File: src/rtl/hp1349a_pkg.sv
// Shared definitions for the HP1349A parallel display bus (talker and listener ends).
package hp1349a_pkg;

  localparam int HP1349A_DATA_W = 15;

  typedef enum logic [2:0] {
    IDLE     = 3'd0,
    WAIT_RFD = 3'd1,
    SETUP    = 3'd2,
    STROBE   = 3'd3,
    RELEASE  = 3'd4
  } hp1349a_state_e;

endpackage

File: src/rtl/hp1349a_bus_tx_sync_2ff.sv
// Two-flop synchronizer for a single asynchronous level input, with a selectable reset value.
module sync_2ff #(
  parameter logic RST_VAL = 1'b1
) (
  input  logic clk,
  input  logic rst,
  input  logic d,
  output logic q
);

  logic meta_q, meta_d;
  logic sync_q, sync_d;

  always_comb begin
    meta_d = d;
    sync_d = meta_q;
  end

  always_ff @(posedge clk or negedge rst) begin
    if (!rst) begin
      meta_q <= RST_VAL;
      sync_q <= RST_VAL;
    end else begin
      meta_q <= meta_d;
      sync_q <= sync_d;
    end
  end

  assign q = sync_q;

endmodule

File: src/rtl/hp1349a_bus_tx.sv
// Talker end of the HP1349A display bus: takes words from a valid/ready stream and
// moves each one across the bus with a full LDAV/LRFD four-phase handshake.
module hp1349a_bus_tx
  import hp1349a_pkg::*;
#(
  parameter int unsigned SETUP_CYCLES   = 4,
  parameter int unsigned TIMEOUT_CYCLES = 1_000_000
) (
  input  logic                      clk,
  input  logic                      rst,
  input  logic                      in_valid,
  input  logic [HP1349A_DATA_W-1:0] in_data,
  output logic                      in_ready,
  output logic [HP1349A_DATA_W-1:0] BUS_DATA,
  output logic                      BUS_LDAV,
  input  logic                      BUS_LRFD,
  output logic                      busy,
  output logic                      timeout,
  input  logic                      timeout_clr,
  output logic [15:0]               words_sent
);

  localparam logic [7:0]  SETUP_LAST = 8'(SETUP_CYCLES - 1);
  localparam logic [31:0] TO_LIMIT   = 32'(TIMEOUT_CYCLES);
  localparam bit          TO_ENABLE  = (TIMEOUT_CYCLES != 0);

  hp1349a_state_e            state_q, state_d;
  logic [HP1349A_DATA_W-1:0] data_q, data_d;
  logic                      ldav_q, ldav_d;
  logic [7:0]                setup_cnt_q, setup_cnt_d;
  logic [31:0]               wait_cnt_q, wait_cnt_d;
  logic                      timeout_q, timeout_d;
  logic [15:0]               words_q, words_d;
  logic                      lrfd_s;
  logic [31:0]               wait_inc;
  logic                      to_hit;

  // Reset value 1 keeps the talker treating the listener as not ready until it proves otherwise.
  sync_2ff #(
    .RST_VAL(1'b1)
  ) u_lrfd_sync (
    .clk(clk),
    .rst(rst),
    .d  (BUS_LRFD),
    .q  (lrfd_s)
  );

  assign wait_inc = wait_cnt_q + 32'd1;
  assign to_hit   = TO_ENABLE && (wait_inc == TO_LIMIT);

  always_comb begin
    state_d     = state_q;
    data_d      = data_q;
    ldav_d      = ldav_q;
    setup_cnt_d = setup_cnt_q;
    wait_cnt_d  = '0;
    timeout_d   = timeout_q & ~timeout_clr;
    words_d     = words_q;

    case (state_q)
      IDLE: begin
        ldav_d = 1'b1;
        if (in_valid) begin
          data_d  = in_data;
          state_d = WAIT_RFD;
        end
      end

      WAIT_RFD: begin
        ldav_d = 1'b1;
        if (!lrfd_s) begin
          state_d     = SETUP;
          setup_cnt_d = '0;
        end else if (to_hit) begin
          timeout_d = 1'b1;
          state_d   = IDLE;
        end else begin
          wait_cnt_d = wait_inc;
        end
      end

      SETUP: begin
        ldav_d = 1'b1;
        if (setup_cnt_q == SETUP_LAST) begin
          state_d = STROBE;
          ldav_d  = 1'b0;
        end else begin
          setup_cnt_d = setup_cnt_q + 8'd1;
        end
      end

      STROBE: begin
        ldav_d = 1'b0;
        if (lrfd_s) begin
          state_d = RELEASE;
          ldav_d  = 1'b1;
          words_d = words_q + 16'd1;
        end else if (to_hit) begin
          // Abandon the word: strobe released, counter untouched.
          timeout_d = 1'b1;
          ldav_d    = 1'b1;
          state_d   = IDLE;
        end else begin
          wait_cnt_d = wait_inc;
        end
      end

      RELEASE: begin
        ldav_d  = 1'b1;
        state_d = IDLE;
      end

      default: begin
        ldav_d  = 1'b1;
        state_d = IDLE;
      end
    endcase
  end

  always_ff @(posedge clk or negedge rst) begin
    if (!rst) begin
      state_q     <= IDLE;
      data_q      <= '0;
      ldav_q      <= 1'b1;
      setup_cnt_q <= '0;
      wait_cnt_q  <= '0;
      timeout_q   <= 1'b0;
      words_q     <= '0;
    end else begin
      state_q     <= state_d;
      data_q      <= data_d;
      ldav_q      <= ldav_d;
      setup_cnt_q <= setup_cnt_d;
      wait_cnt_q  <= wait_cnt_d;
      timeout_q   <= timeout_d;
      words_q     <= words_d;
    end
  end

  assign in_ready   = (state_q == IDLE);
  assign busy       = (state_q != IDLE);
  assign BUS_DATA   = data_q;
  assign BUS_LDAV   = ldav_q;
  assign timeout    = timeout_q;
  assign words_sent = words_q;

endmodule

File: config.mk
export PLATFORM = asap7
export DESIGN_NAME = hp1349a_bus_tx
export DESIGN_NICKNAME = d
export VERILOG_FILES = /design/src/rtl/hp1349a_pkg.sv /design/src/rtl/hp1349a_bus_tx_sync_2ff.sv /design/src/rtl/hp1349a_bus_tx.sv
export SDC_FILE = /design/constraint.sdc
export NUM_CORES = 1
export LEC_CHECK = 0
export ABC_CLOCK_PERIOD_IN_PS = 640
export BUFFER_PORTS_ARGS = -buffer_cell BUFx2_ASAP7_75t_R
export CAP_MARGIN = 20
export CORE_ASPECT_RATIO = 2
export CORE_MARGIN = 2.5
export CORE_UTILIZATION = 50
export CORNER = BC
export DETAILED_ROUTE_END_ITERATION = 10
export PLACE_DENSITY = 0.72
export RECOVER_POWER = 100
export REMOVE_ABC_BUFFERS = 1
export SLEW_MARGIN = 0
export SYNTH_ARGS = -nofsm -noshare
export SYNTH_HDL_FRONTEND = slang
export SYNTH_HIERARCHICAL = 1
export SYNTH_MINIMUM_KEEP_SIZE = 0
export SYNTH_SLANG_ARGS = --single-unit
File: constraint.sdc
# times in ps, capacitances in fF
create_clock -name clk -period 640 [get_ports clk]
set_clock_uncertainty 15 [all_clocks]
set_input_delay 128 -clock clk [delete_from_list [all_inputs] [get_ports clk]]
set_output_delay 128 -clock clk [all_outputs]
set_load 0.5 [all_outputs]
# Yosys cells after proc, flatten, opt, wreduce, memory -nomap -nowiden
# Index checks and enable logic that the tools add are counted.
[totals]
regBits = 78
out_inout_bits = 35
elab_cells = 51
[op_classes]
eq_ne = 9
n_reduce_logical = 7
n_mux = 21
bitwise = 2
add_sub_neg = 3
[op_table]
columns = ["operator", "n"]
rows = [
  ["32-bit 2-to-1 mux", 3],
  ["32-bit one-hot mux with 2 select lines", 1],
  ["32-bit by 1-bit adder with 32-bit output (second input constant)", 1],
  ["32-bit by 20-bit equality test with 1-bit output (second input constant)", 1],
  ["16-bit by 1-bit adder with 16-bit output (second input constant)", 1],
  ["8-bit 2-to-1 mux", 2],
  ["8-bit one-hot mux with 2 select lines", 1],
  ["3-bit 2-to-1 mux", 5],
  ["3-bit one-hot mux with 4 select lines", 1],
  ["8-bit by 1-bit adder with 8-bit output (second input constant)", 1],
  ["8-bit by 2-bit equality test with 1-bit output (second input constant)", 1],
  ["2-bit != test (second input constant)", 4],
  ["3-bit by 2-bit equality test with 1-bit output (second input constant)", 2],
  ["1-bit 2-to-1 mux", 6],
  ["2-bit AND reduction", 3],
  ["1-bit one-hot mux with 2 select lines", 2],
  ["3-bit by 1-bit equality test with 1-bit output (second input constant)", 1],
  ["3-bit logical NOT", 1],
  ["3-bit AND reduction", 1],
  ["3-bit nonzero test", 1],
  ["2-bit nonzero test", 1],
  ["1-bit bitwise AND", 1],
  ["1-bit NOT", 1],
]

# Longest topological paths before layout
# Gate-level depths: netlist of the first run.
[logic_depth]
ltp_word = 5
mapped_depth = 10

# By module
# Netlist of the first run, hierarchy kept.
[by_module_without_submodules]
columns = ["module", "area_per_inst_um2", "n_inst", "cells_per_inst", "seq_area_each_um2"]
rows = [
  ["hp1349a_bus_tx", 59.136, 1, 386, 28.810],
  ["sync_2ff", 0.948, 1, 5, 0.758],
]

# Least setup slack after synthesis of the first run
# No wires, ideal clock.
[synth_path]
path_kind = "reg2reg"
from = "reg wait_cnt_q[0]"
to = "reg wait_cnt_q[14]"
arrival_time_ps = 298.4
n_path_buf = 3
path_slack_ps = 320.7
setup_ps = 5.9
path_stages_with_launch = 11
cell_sequence = "DFFASRHQNx1 OR5x1 BUFx3 OR4x2 OR3x1 BUFx6f OR3x1 AO22x1 OR5x1 BUFx6f OA211x2"
[synth_via]
elab_chain_len = 5
[synth_rtl]
columns = ["element", "line_no", "text"]
rows = [
  ["from (decl)", "hp1349a_bus_tx.sv:31", "logic [31:0] wait_cnt_q, wait_cnt_d;"],
  ["from (signal assigned)", "hp1349a_bus_tx.sv:134", "wait_cnt_q <= wait_cnt_d;"],
  ["32-bit by 1-bit adder with 32-bit output *", "hp1349a_bus_tx.sv:48", "assign wait_inc = wait_cnt_q + 32'd1;"],
  ["32-bit by 20-bit equality test with 1-bit output", "hp1349a_bus_tx.sv:49", "assign to_hit = TO_ENABLE && (wait_inc == TO_LIMIT);"],
  ["32-bit 2-to-1 mux *", "hp1349a_bus_tx.sv:74, hp1349a_bus_tx.sv:98", ""],
  ["32-bit 2-to-1 mux (on tied branches)", "hp1349a_bus_tx.sv:94, hp1349a_bus_tx.sv:71", ""],
  ["32-bit one-hot mux with 2 select lines *", "hp1349a_bus_tx.sv:60", "case (state_q)"],
  ["net wait_cnt_d[14]", "hp1349a_bus_tx.sv:31", ""],
]
# The timed path passes the listed nets; every way through them passes the cells marked *.
# A chain may end at the register's enable or synchronous reset.

# Final worst setup path of the first run
[layout_path]
from = "reg wait_cnt_q[0]"
to = "reg wait_cnt_q[19]"
# Same word-level chain as after synthesis.

==> results of run 1 <==
## state kept, by name, indices dropped and copies added (netlist names)
| name | cells |
|---|---|
| wait_cnt_q | 32 |
| setup_cnt_q | 8 |
| state_q | 3 |
| u_lrfd_sync/meta_q | 1 |
| timeout | 1 |
| u_lrfd_sync/q | 1 |
| words_sent | 16 |
| BUS_LDAV | 1 |
| BUS_DATA | 15 |
## layout by cell type (no fill, tap or decap), drive strengths merged
cell type / count
OA211: 6
AOI22: 1
OR5: 10
OR2: 14
DFFASRHQN: 78
INV: 53
CKINVDC: 3
TIEHI: 78
XOR2: 13
AO21: 22
NOR3: 5
BUF: 64
AO31: 2
NOR2: 25
NAND2: 14
OA31: 3
AO22: 1
OR4: 22
OA222: 1
OAI21: 7
OR3: 22
OA21: 7
XNOR2: 24
AOI21: 4
AND3: 18
AND4: 5
AND2: 20
AND5: 3
## cell usage after synthesis, drive strengths merged
cell / number
OAI21: 7
AND3: 18
OR5: 10
OA31: 3
OA21: 7
OA211: 6
AND4: 5
AO31: 2
AOI22: 1
AND2: 20
OA222: 1
NOR2: 25
AND5: 3
XNOR2: 24
NOR3: 5
TIEHI: 2
AO22: 1
DFFASRHQN: 78
XOR2: 13
NAND2: 14
OR3: 22
OR2: 14
OR4: 22
INV: 49
AOI21: 4
AO21: 22
BUF: 13
## power breakdown
part	switching, mW	total, mW	internal [mW]
sequential	0.0291	0.202	0.173
clock	0.0766	0.120	0.0435
combinational	0.0828	0.172	0.0889
## worst paths after layout
| kind | start | end | slack (ps) | depth (start not counted) |
|---|---|---|---|---|
| setup reg to reg | wait_cnt_q[0]$_DFF_PN0_ | wait_cnt_q[19]$_DFF_PN0_ | 281 | 7 |
| setup / recovery | wait_cnt_q[0]$_DFF_PN0_ | wait_cnt_q[19]$_DFF_PN0_ | 281 | 7 |
| min in group asynchronous | rst | words_sent[12]$_DFFE_PN0P_ | 96 | 1 |
| hold reg to reg | u_lrfd_sync/meta_q$_DFF_PN1_ | u_lrfd_sync/q$_DFF_PN1_ | 17 | 1 |
| hold / removal | u_lrfd_sync/meta_q$_DFF_PN1_ | u_lrfd_sync/q$_DFF_PN1_ | 17 | 1 |
| max in group asynchronous | rst | wait_cnt_q[28]$_DFF_PN0_ | 428 | 2 |
## logic make-up after synthesis
logic type	share of synthesized area
xor gates and xnor gates	0.0988
other	0.00146
DFF	0.492
AOI/OAI and AO/OA	0.103
and+or+nand+nor	0.249
buffers and inverters	0.0553
## layer usage
| layer | routed length (µm) | vias to the layer above | GRT usage |
|---|---|---|---|
| M7 | 0 | - | 0 |
| M1 | - | 1500 | - |
| M2 | 381 | 2201 | 0.103 |
| M4 | 95 | 41 | 0.0186 |
| M6 | 0 | 0 | 0 |
| M3 | 632 | 179 | 0.123 |
| M5 | 51 | 0 | 0.0198 |
## cell type report
class / instances / area share
clock inverters: 7 / 0.0193
inverters: 49 / 0.0306
clock buffers: 9 / 0.0128
flip-flops and latches: 78 / 0.411
multi-input cells: 249 / 0.377
tie cells: 78 / 0.0475
repair buffers: 55 / 0.0558
well taps: 112 / 0.0454
==> impl_metrics.csv, run 1 <==
group,metric,value,unit
global_routing,grt_first_pass_wirelength,1870,µm
sta,tightest_slew,213,ps
clock_tree,clkSlewWorstSetupHoldPaths,21,ps
finish,post-route-cell-area,71.9,µm²
sta,hold_viol_final,0,
clock_tree,postCtsHoldBufs,0,
synth,avgSynthCellArea,0.154,µm²
synth,netlist.area_leader.share,0.492,
detailed_routing,drt-total-wl,1160,µm
setup_path,crit_family,"simple AND/OR/NAND/NOR gates",
setup_path,cp_num_buf_inv,0,
finish,nNetsFinal,540,
sta,setup_violations,0,
setup_path,critical_path_class,"reg -> reg",
synth,ys_ff_latch,78,
synth,synthTopCellsByArea,"DFFASRHQNx1 49%, XNOR2x2 6.4%, NOR2x1 3.6%",
clock_tree,cts-htree-levels,3,
sta,period_share,0.562,
setup_path,arrival,388,ps
synth,synth_area,60.1,µm²
detailed_routing,viasPerCell,6.16,
placement,dp.cells,621,
setup_path,end_kind,"flop",
setup_path,max_stage_delay,55,ps
clock_tree,cts_resized,0,
placement,place_congestion,0.525,
finish,stdcell_count,637,
outcome,status,"finished, final reports clean",
synth,ys_seq_area_frac,0.492,
detailed_routing,drcViolationCount,0,
detailed_routing,drt_iter0_markers,68,
placement,port_buffers,54,
pwr,powerDensity,6870,nW/µm²
floorplanning,die_x,12.8,µm
finish,regArea,29.6,µm²
finish,postLayoutCoreUtil,0.620,
synth,ys_warn_count,33,
floorplanning,ios,55,
clock_tree,cts_buffers,9,
setup_path,path_cells,"OR5x1 -> OR4x2 -> OR3x1 -> OR3x1 -> AO22x1 -> OR5x1 -> OA211x2",
finish,multiInputGateArea,27.1,µm²
run,drv_cap,0,
sta,max_freq,2780,MHz
global_routing,grt_pass1_vias,3727,
placement,hpwl,904,µm
placement,preCtsSetupSlack,288,ps
pwr,p_total,0.494,mW
clock_tree,cts.sinks,78,
synth,ys_types,31,
clock_tree,clockRootBuffer,"BUFx4",
sta,grt_setup_unrepaired,"false",
floorplanning,start_util,0.518,
sta,slew_violations,0,
global_routing,grt_usage,0.0548,
detailed_routing,firstDrtPassIters,3,
finish,drive_gt1_frac,0.312,
setup_path,crit_required,668,ps
sta,fin_setup_tns,0,ps
clock_tree,cts_tree,"done",
finish,diodes,0,
setup_path,start_kind,"flop",
finish,area_growth,19.6,%
sta,slew-limit-headroom,0.335,
clock_tree,clk_latency,49,ps
finish,fill_cells,651,
synth,yosys.area.top_type,"DFFASRHQNx1",
detailed_routing,wl_per_cell,1.82,µm
sta,whs,17.0,ps
pwr,p_leak,32.3,nW
detailed_routing,antenna_left,0,
clock_tree,clk_path_buf_depth,2,
floorplanning,die-area,261,µm²
sta,worst_slack,281,ps
pwr,vdd_drop_max,0.00197,V
placement,dpl-instance-area,69.6,µm²
global_routing,grt-ovfl-total,0,
synth,syn_inst,391,
clock_tree,cts_setup_buffers,0,
sta,fin_crit,359,ps
setup_path,slowest_stage,"DFFASRHQNx1",
global_routing,grt_max_degree,58,
min_path,hold_class,"reg -> reg",
floorplanning,rows,56,
setup_path,critPathMaxFanout,9,
detailed_routing,via_count,3921,
floorplanning,coreArea,116,µm²
floorplanning,dieHeight,20.5,µm
No activity file was read; power rests on OpenSTA's default activity.
==> run 2: changes to the inputs <==
--- a/config.mk
+++ b/config.mk
@@ -5,7 +5,8 @@
 export SDC_FILE = /design/constraint.sdc
 export NUM_CORES = 1
 export LEC_CHECK = 0
-export ABC_CLOCK_PERIOD_IN_PS = 640
+export ABC_AREA = 1
+export ABC_CLOCK_PERIOD_IN_PS = 343
 export BUFFER_PORTS_ARGS = -buffer_cell BUFx2_ASAP7_75t_R
 export CAP_MARGIN = 20
 export CORE_ASPECT_RATIO = 2
@@ -13,7 +14,7 @@
 export CORE_UTILIZATION = 50
 export CORNER = BC
 export DETAILED_ROUTE_END_ITERATION = 10
-export PLACE_DENSITY = 0.72
+export PLACE_DENSITY = 0.71
 export RECOVER_POWER = 100
 export REMOVE_ABC_BUFFERS = 1
 export SLEW_MARGIN = 0
==> constraint.sdc (replaced) <==
# times in ps, capacitances in fF
create_clock -name clk -period 343 [get_ports clk]
set_clock_uncertainty 15 [all_clocks]
set_input_delay 68.6 -clock clk [delete_from_list [all_inputs] [get_ports clk]]
set_output_delay 68.6 -clock clk [all_outputs]
set_load 0.5 [all_outputs]
==> impl_metrics.csv, run 2 <==
group,metric,value,unit
synth,netlist.area_leader.share,0.403,
floorplanning,ios,55,
detailed_routing,firstDrtPassIters,4,
clock_tree,cts_setup_buffers,0,
synth,ys_seq_area_frac,0.403,
detailed_routing,antenna_left,0,
floorplanning,start_util,0.517,
sta,fin_crit,329,ps
finish,layout_commonest_cell,"NOR2x1",
min_path,holdCritStartpoint,"BUS_LRFD",
clock_tree,clockRootBuffer,"BUFx4",
synth,avgSynthCellArea,0.129,µm²
global_routing,grt-ovfl-total,0,
min_path,min_to,"u_lrfd_sync/meta_q$_DFF_PN1_",
setup_path,arrival,348,ps
floorplanning,rows,62,
min_path,hold_class,"in -> reg",
sta,setup_violations,0,
clock_tree,clk_path_buf_depth,2,
finish,diodes,0,
sta,tightest_slew,162,ps
placement,hpwl,1320,µm
detailed_routing,wl_per_cell,1.88,µm
setup_path,reg2reg_slack,14,ps
synth,yosys-top-cells-count,"115 x NOR2x1, 105 x INVx1, 88 x NAND2x1",
clock_tree,clkSlewWorstSetupHoldPaths,20,ps
finish,drive_gt1_frac,0.186,
detailed_routing,via_count,4942,
global_routing,grt_max_degree,43,
setup_path,start_kind,"flop",
setup_path,crit_required,362,ps
placement,port_buffers,54,
synth,ys_warn_count,33,
setup_path,max_stage_delay,55,ps
pwr,vdd_drop_max,0.00390,V
floorplanning,die-area,300,µm²
clock_tree,cts.sinks,78,
synth,yosys.area.top_type,"DFFASRHQNx1",
setup_path,cp.depth,13,
pwr,p_leak,38.7,nW
setup_path,r2r_end,"wait_cnt_q[18]$_DFF_PN0_",
finish,largest_reg_flops,32,
synth,syn_inst,571,
synth,yosysMostFrequentCell,"NOR2x1",
min_path,whs_path_depth,2,
pwr,powerDensity,11000,nW/µm²
run,drv_cap,0,
synth,async_flop_share,1.00,
sta,grt_setup_unrepaired,"false",
sta,fin_setup_tns,0,ps
finish,top_register,"wait_cnt_q",
setup_path,critPathMaxFanout,12,
finish,layout_common_cells,"119 x NOR2x1, 105 x INVx1, 88 x NAND2x1",
detailed_routing,drt-total-wl,1580,µm
setup_path,critical_path_class,"reg -> reg",
floorplanning,dieHeight,22.1,µm
floorplanning,die_x,13.6,µm
finish,area_growth,16.2,%
global_routing,grt_usage,0.0655,
synth,synthTopCellsByArea,"DFFASRHQNx1 40%, NOR2x1 14%, NAND2x1 10%",
setup_path,slowest_stage,"DFFASRHQNx1",
sta,period_share,0.959,
outcome,status,"finished, final reports clean",
setup_path,crit_family,"simple AND/OR/NAND/NOR gates",
synth,ys.flop_type,"DFFASRHQNx1",
sta,slew-limit-headroom,0.494,
global_routing,grt_pass1_vias,4838,
clock_tree,clk_latency,49,ps
detailed_routing,viasPerCell,5.90,
synth,ys_ff_latch,78,
detailed_routing,drt_iter0_markers,133,
clock_tree,cts_buffers,9,
placement,place_congestion,0.623,
pwr,p_total,0.935,mW
synth,ys_types,30,
clock_tree,cts_resized,0,
placement,preCtsSetupSlack,25.9,ps
clock_tree,cts_tree,"done",
floorplanning,coreArea,142,µm²
setup_path,reg2reg_from,"wait_cnt_q[0]$_DFF_PN0_",
finish,stdcell_count,838,
sta,slew_violations,0,
synth,synth_area,73.4,µm²
finish,nNetsFinal,729,
sta,max_freq,3040,MHz
sta,hold_viol_final,0,
setup_path,cp_num_buf_inv,2,
global_routing,grt_first_pass_wirelength,2450,µm
sta,worst_slack,13.9,ps
placement,dp.cells,821,
detailed_routing,drcViolationCount,0,
setup_path,path_cells,"NOR2x2 -> NAND2x2 -> NOR2x1 -> NAND2x2 -> INVx3 -> NAND2x1 -> NAND2x1 -> NAND2x1 -> NOR2x1 -> NAND3x1 -> OAI21x1 -> BUFx2 -> NOR2x1",
setup_path,end_kind,"flop",
clock_tree,cts-htree-levels,3,
setup_path,reg2reg_depth,13,
## run 2: cell types whose count changed after synthesis, moves of 12 or more
cell,previous run,this run
AND3x1,18,32
INVx1,47,105
NAND2x1,14,88
NAND3x1,0,12
NOR2x1,25,115
OAI21x1,7,20
OR2x2,14,0
OR3x1,22,1
OR4x1,21,0
XNOR2x2,24,3
## run 2: power breakdown
group	leakage, nW	internal (mW)	switching, mW
sequential	8.15	0.317	0.0331
combinational	29.3	0.155	0.207
clock	1.27	0.0972	0.126
## run 2: what timing repair did
action / CTS / global route
setup endpoints to repair: 0 / 0
hold buffers: 0 / 1
hold endpoints to repair: 0 / 1
## run 2: through the flow
step / utilization / cell area, µm² / hold WS (ps)
final: 0.601 / 85.3 / 13.9
after floorplan: - / 75.7 / 19.3
after detailed placement: 0.591 / 83.9 / 19.5
after global routing: 0.601 / 85.3 / 11.6
after CTS: 0.603 / 85.6 / 1.03
after global placement: 0.591 / 83.9 / 19.4
## run 2: per-layer routing
| layer | vias to the layer above | part of all wire | wire (µm) | global-route usage |
|---|---|---|---|---|
| M1 | 1926 | - | - | - |
| M2 | 2733 | 0.26 | 418 | 0.0989 |
| M3 | 229 | 0.58 | 916 | 0.155 |
| M4 | 54 | 0.094 | 149 | 0.0311 |
| M5 | 0 | 0.059 | 93 | 0.0303 |
| M6 | 0 | 0 | 0 | 0 |
| M7 | - | 0 | 0 | 0 |
## run 2: cells by family (layout without fill, tap and decap cells)
logic type,Yosys count,after routing,share of synthesized area
simple gates,287,287,0.375
xor+xnor,24,24,0.0524
flops,78,78,0.403
buf+inv,119,186,0.0802
compound gates,61,61,0.0884
other cells,2,78,0.00119
## run 2: cell type report
type,instances,area [µm²]
sequential,78,29.6
multi-input combinational,372,37.6
timing repair buffer,62,4.62
fill,826,56.6
clock inverter,5,0.394
clock buffer,11,1.27
tie,78,3.41
tap,124,3.62
inverter,108,4.81
## run 2: how the worst max path moves through the flow
stage                                  from                       end  slack (ps)
floorplan           wait_cnt_q[0]$_DFF_PN0_    state_q[0]$_DFFE_PN0P_         -13
global placement    wait_cnt_q[0]$_DFF_PN0_  wait_cnt_q[11]$_DFF_PN0_          30
detailed placement  wait_cnt_q[0]$_DFF_PN0_   wait_cnt_q[8]$_DFF_PN0_          26
CTS                 wait_cnt_q[0]$_DFF_PN0_   wait_cnt_q[8]$_DFF_PN0_          22
global route        wait_cnt_q[0]$_DFF_PN0_  wait_cnt_q[18]$_DFF_PN0_           6
finish              wait_cnt_q[0]$_DFF_PN0_  wait_cnt_q[18]$_DFF_PN0_          14
==> run 3: changes to the inputs <==
--- a/config.mk
+++ b/config.mk
@@ -14,10 +14,10 @@
 export CORE_UTILIZATION = 50
 export CORNER = BC
 export DETAILED_ROUTE_END_ITERATION = 10
+export HOLD_SLACK_MARGIN = 15.0
 export PLACE_DENSITY = 0.71
 export RECOVER_POWER = 100
 export REMOVE_ABC_BUFFERS = 1
-export SLEW_MARGIN = 0
 export SYNTH_ARGS = -nofsm -noshare
 export SYNTH_HDL_FRONTEND = slang
 export SYNTH_HIERARCHICAL = 1
==> impl_metrics.csv, run 3 (synthesis results as in run 2) <==
group,metric,value,unit
outcome,status,"finished, final reports clean",
floorplanning,die_x,13.6,µm
sta,fin_setup_tns,0,ps
placement,hpwl,1320,µm
clock_tree,cts_tree,"done",
sta,fin_crit,328,ps
global_routing,grt_max_degree,43,
setup_path,r2r_end,"wait_cnt_q[18]$_DFF_PN0_",
pwr,p_leak,38.7,nW
sta,grt_setup_unrepaired,"false",
finish,stdcell_count,839,
sta,slew-limit-headroom,0.502,
finish,nNetsFinal,730,
clock_tree,cts_resized,0,
min_path,min_to,"u_lrfd_sync/q$_DFF_PN1_",
setup_path,start_kind,"flop",
detailed_routing,via_count,4939,
detailed_routing,antenna_left,0,
finish,drive_gt1_frac,0.187,
floorplanning,coreArea,142,µm²
pwr,vdd_drop_max,0.00390,V
detailed_routing,drt_iter0_markers,145,
global_routing,grt-ovfl-total,0,
setup_path,reg2reg_depth,13,
pwr,powerDensity,11000,nW/µm²
setup_path,startpoint,"wait_cnt_q[0]$_DFF_PN0_",
sta,max_freq,3050,MHz
finish,fill_cells,826,
clock_tree,cts_buffers,9,
setup_path,critical_path_class,"reg -> reg",
clock_tree,clk_path_buf_depth,2,
finish,largest_reg_flops,32,
global_routing,grt_pass1_vias,4846,
global_routing,busiest_layer,"M3",
finish,diodes,0,
setup_path,crit_required,362,ps
setup_path,reg2reg_from,"wait_cnt_q[0]$_DFF_PN0_",
finish,top_register,"wait_cnt_q",
global_routing,gr-usage-m4,0.0309,
clock_tree,cts.sinks,78,
min_path,holdCritStartpoint,"u_lrfd_sync/meta_q$_DFF_PN1_",
run,drv_cap,0,
setup_path,end_kind,"flop",
floorplanning,ios,55,
clock_tree,clkSlewWorstSetupHoldPaths,19,ps
setup_path,reg2reg_slack,15,ps
setup_path,critPathMaxFanout,12,
detailed_routing,viasPerCell,5.89,
placement,port_buffers,54,
min_path,whs_path_depth,1,
sta,hold_viol_final,0,
global_routing,grt_first_pass_wirelength,2450,µm
min_path,hold_class,"reg -> reg",
global_routing,grt_usage,0.0656,
global_routing,use_m3,0.155,
global_routing,use_m2,0.0990,
setup_path,arrival,347,ps
sta,slew_violations,0,
placement,dp.cells,821,
clock_tree,clk_latency,49,ps
floorplanning,rows,62,
detailed_routing,drt-total-wl,1580,µm
clock_tree,cts-htree-levels,3,
detailed_routing,wl_per_cell,1.89,µm
finish,area_growth,16.3,%
clock_tree,clockRootBuffer,"BUFx4",
sta,tightest_slew,159,ps
detailed_routing,drcViolationCount,0,
finish,layout_commonest_cell,"NOR2x1",
finish,postLayoutCoreUtil,0.602,
finish,layout_common_cells,"119 x NOR2x1, 105 x INVx1, 88 x NAND2x1",
placement,place_congestion,0.623,
floorplanning,die-area,300,µm²
sta,period_share,0.955,
floorplanning,start_util,0.517,
floorplanning,dieHeight,22.1,µm
sta,setup_violations,0,
detailed_routing,firstDrtPassIters,4,
## run 3: worst max-delay path by stage
stage	end	slack, ps	cells past startpoint
after floorplan	state_q[0]$_DFFE_PN0P_	-13	12
after global placement	wait_cnt_q[11]$_DFF_PN0_	30	13
after detailed placement	wait_cnt_q[8]$_DFF_PN0_	26	13
after CTS	wait_cnt_q[8]$_DFF_PN0_	22	13
after global routing	wait_cnt_q[18]$_DFF_PN0_	6	13
final	wait_cnt_q[18]$_DFF_PN0_	15	13
## run 3: per-stage QoR
stage,hold WS [ps],area (µm²),total power [mW],worst slack (ps)
CTS,19.5,85.7,0.949,21.6
floorplan,19.3,75.7,0.612,-13.2
global route,20.0,85.4,0.974,6.24
detailed placement,19.5,83.9,0.728,25.9
global placement,19.4,83.9,0.726,29.7
finish,19.8,85.4,0.936,15.3
## run 3: area by class of cell
class / count / area (µm²) / area share
clock buffer: 11 / 1.27 / 0.0149
clock inverter: 5 / 0.394 / 0.00461
inverter: 108 / 4.81 / 0.0563
multi-input combinational: 372 / 37.6 / 0.441
sequential: 78 / 29.6 / 0.346
tap: 124 / 3.62 / 0.0423
tie: 78 / 3.41 / 0.0400
timing repair buffer: 63 / 4.69 / 0.0550
## run 3: report_power, final
group          internal [mW]  switching [mW]  leakage (nW)  total (mW)
Sequential             0.317          0.0330          8.15       0.350
Combinational          0.155           0.208          29.3       0.362
Clock                 0.0972           0.126          1.27       0.223
## run 3: critical path, cell delays in order, from the launching register on
cell,delay (ps)
DFFASRHQNx1,55
NOR2x2,20
NAND2x2,30
NOR2x1,28
NAND2x2,23
INVx3,12
NAND2x1,12
NAND2x1,14
NAND2x1,12
NOR2x1,13
NAND3x1,14
OAI21x1,11
BUFx2,31
NOR2x1,13
## run 3: repair_timing
item                                   4_1_cts  5_1_grt
hold buffers                                 2        0
endpoints found under the hold margin        1        0
setup buffers                                0        0
## run 3: metal layers
layer	share of wire	routed length (µm)
M2	0.26	419
M3	0.58	918
M4	0.095	150
M5	0.059	93
M6	0	0
M7	0	0
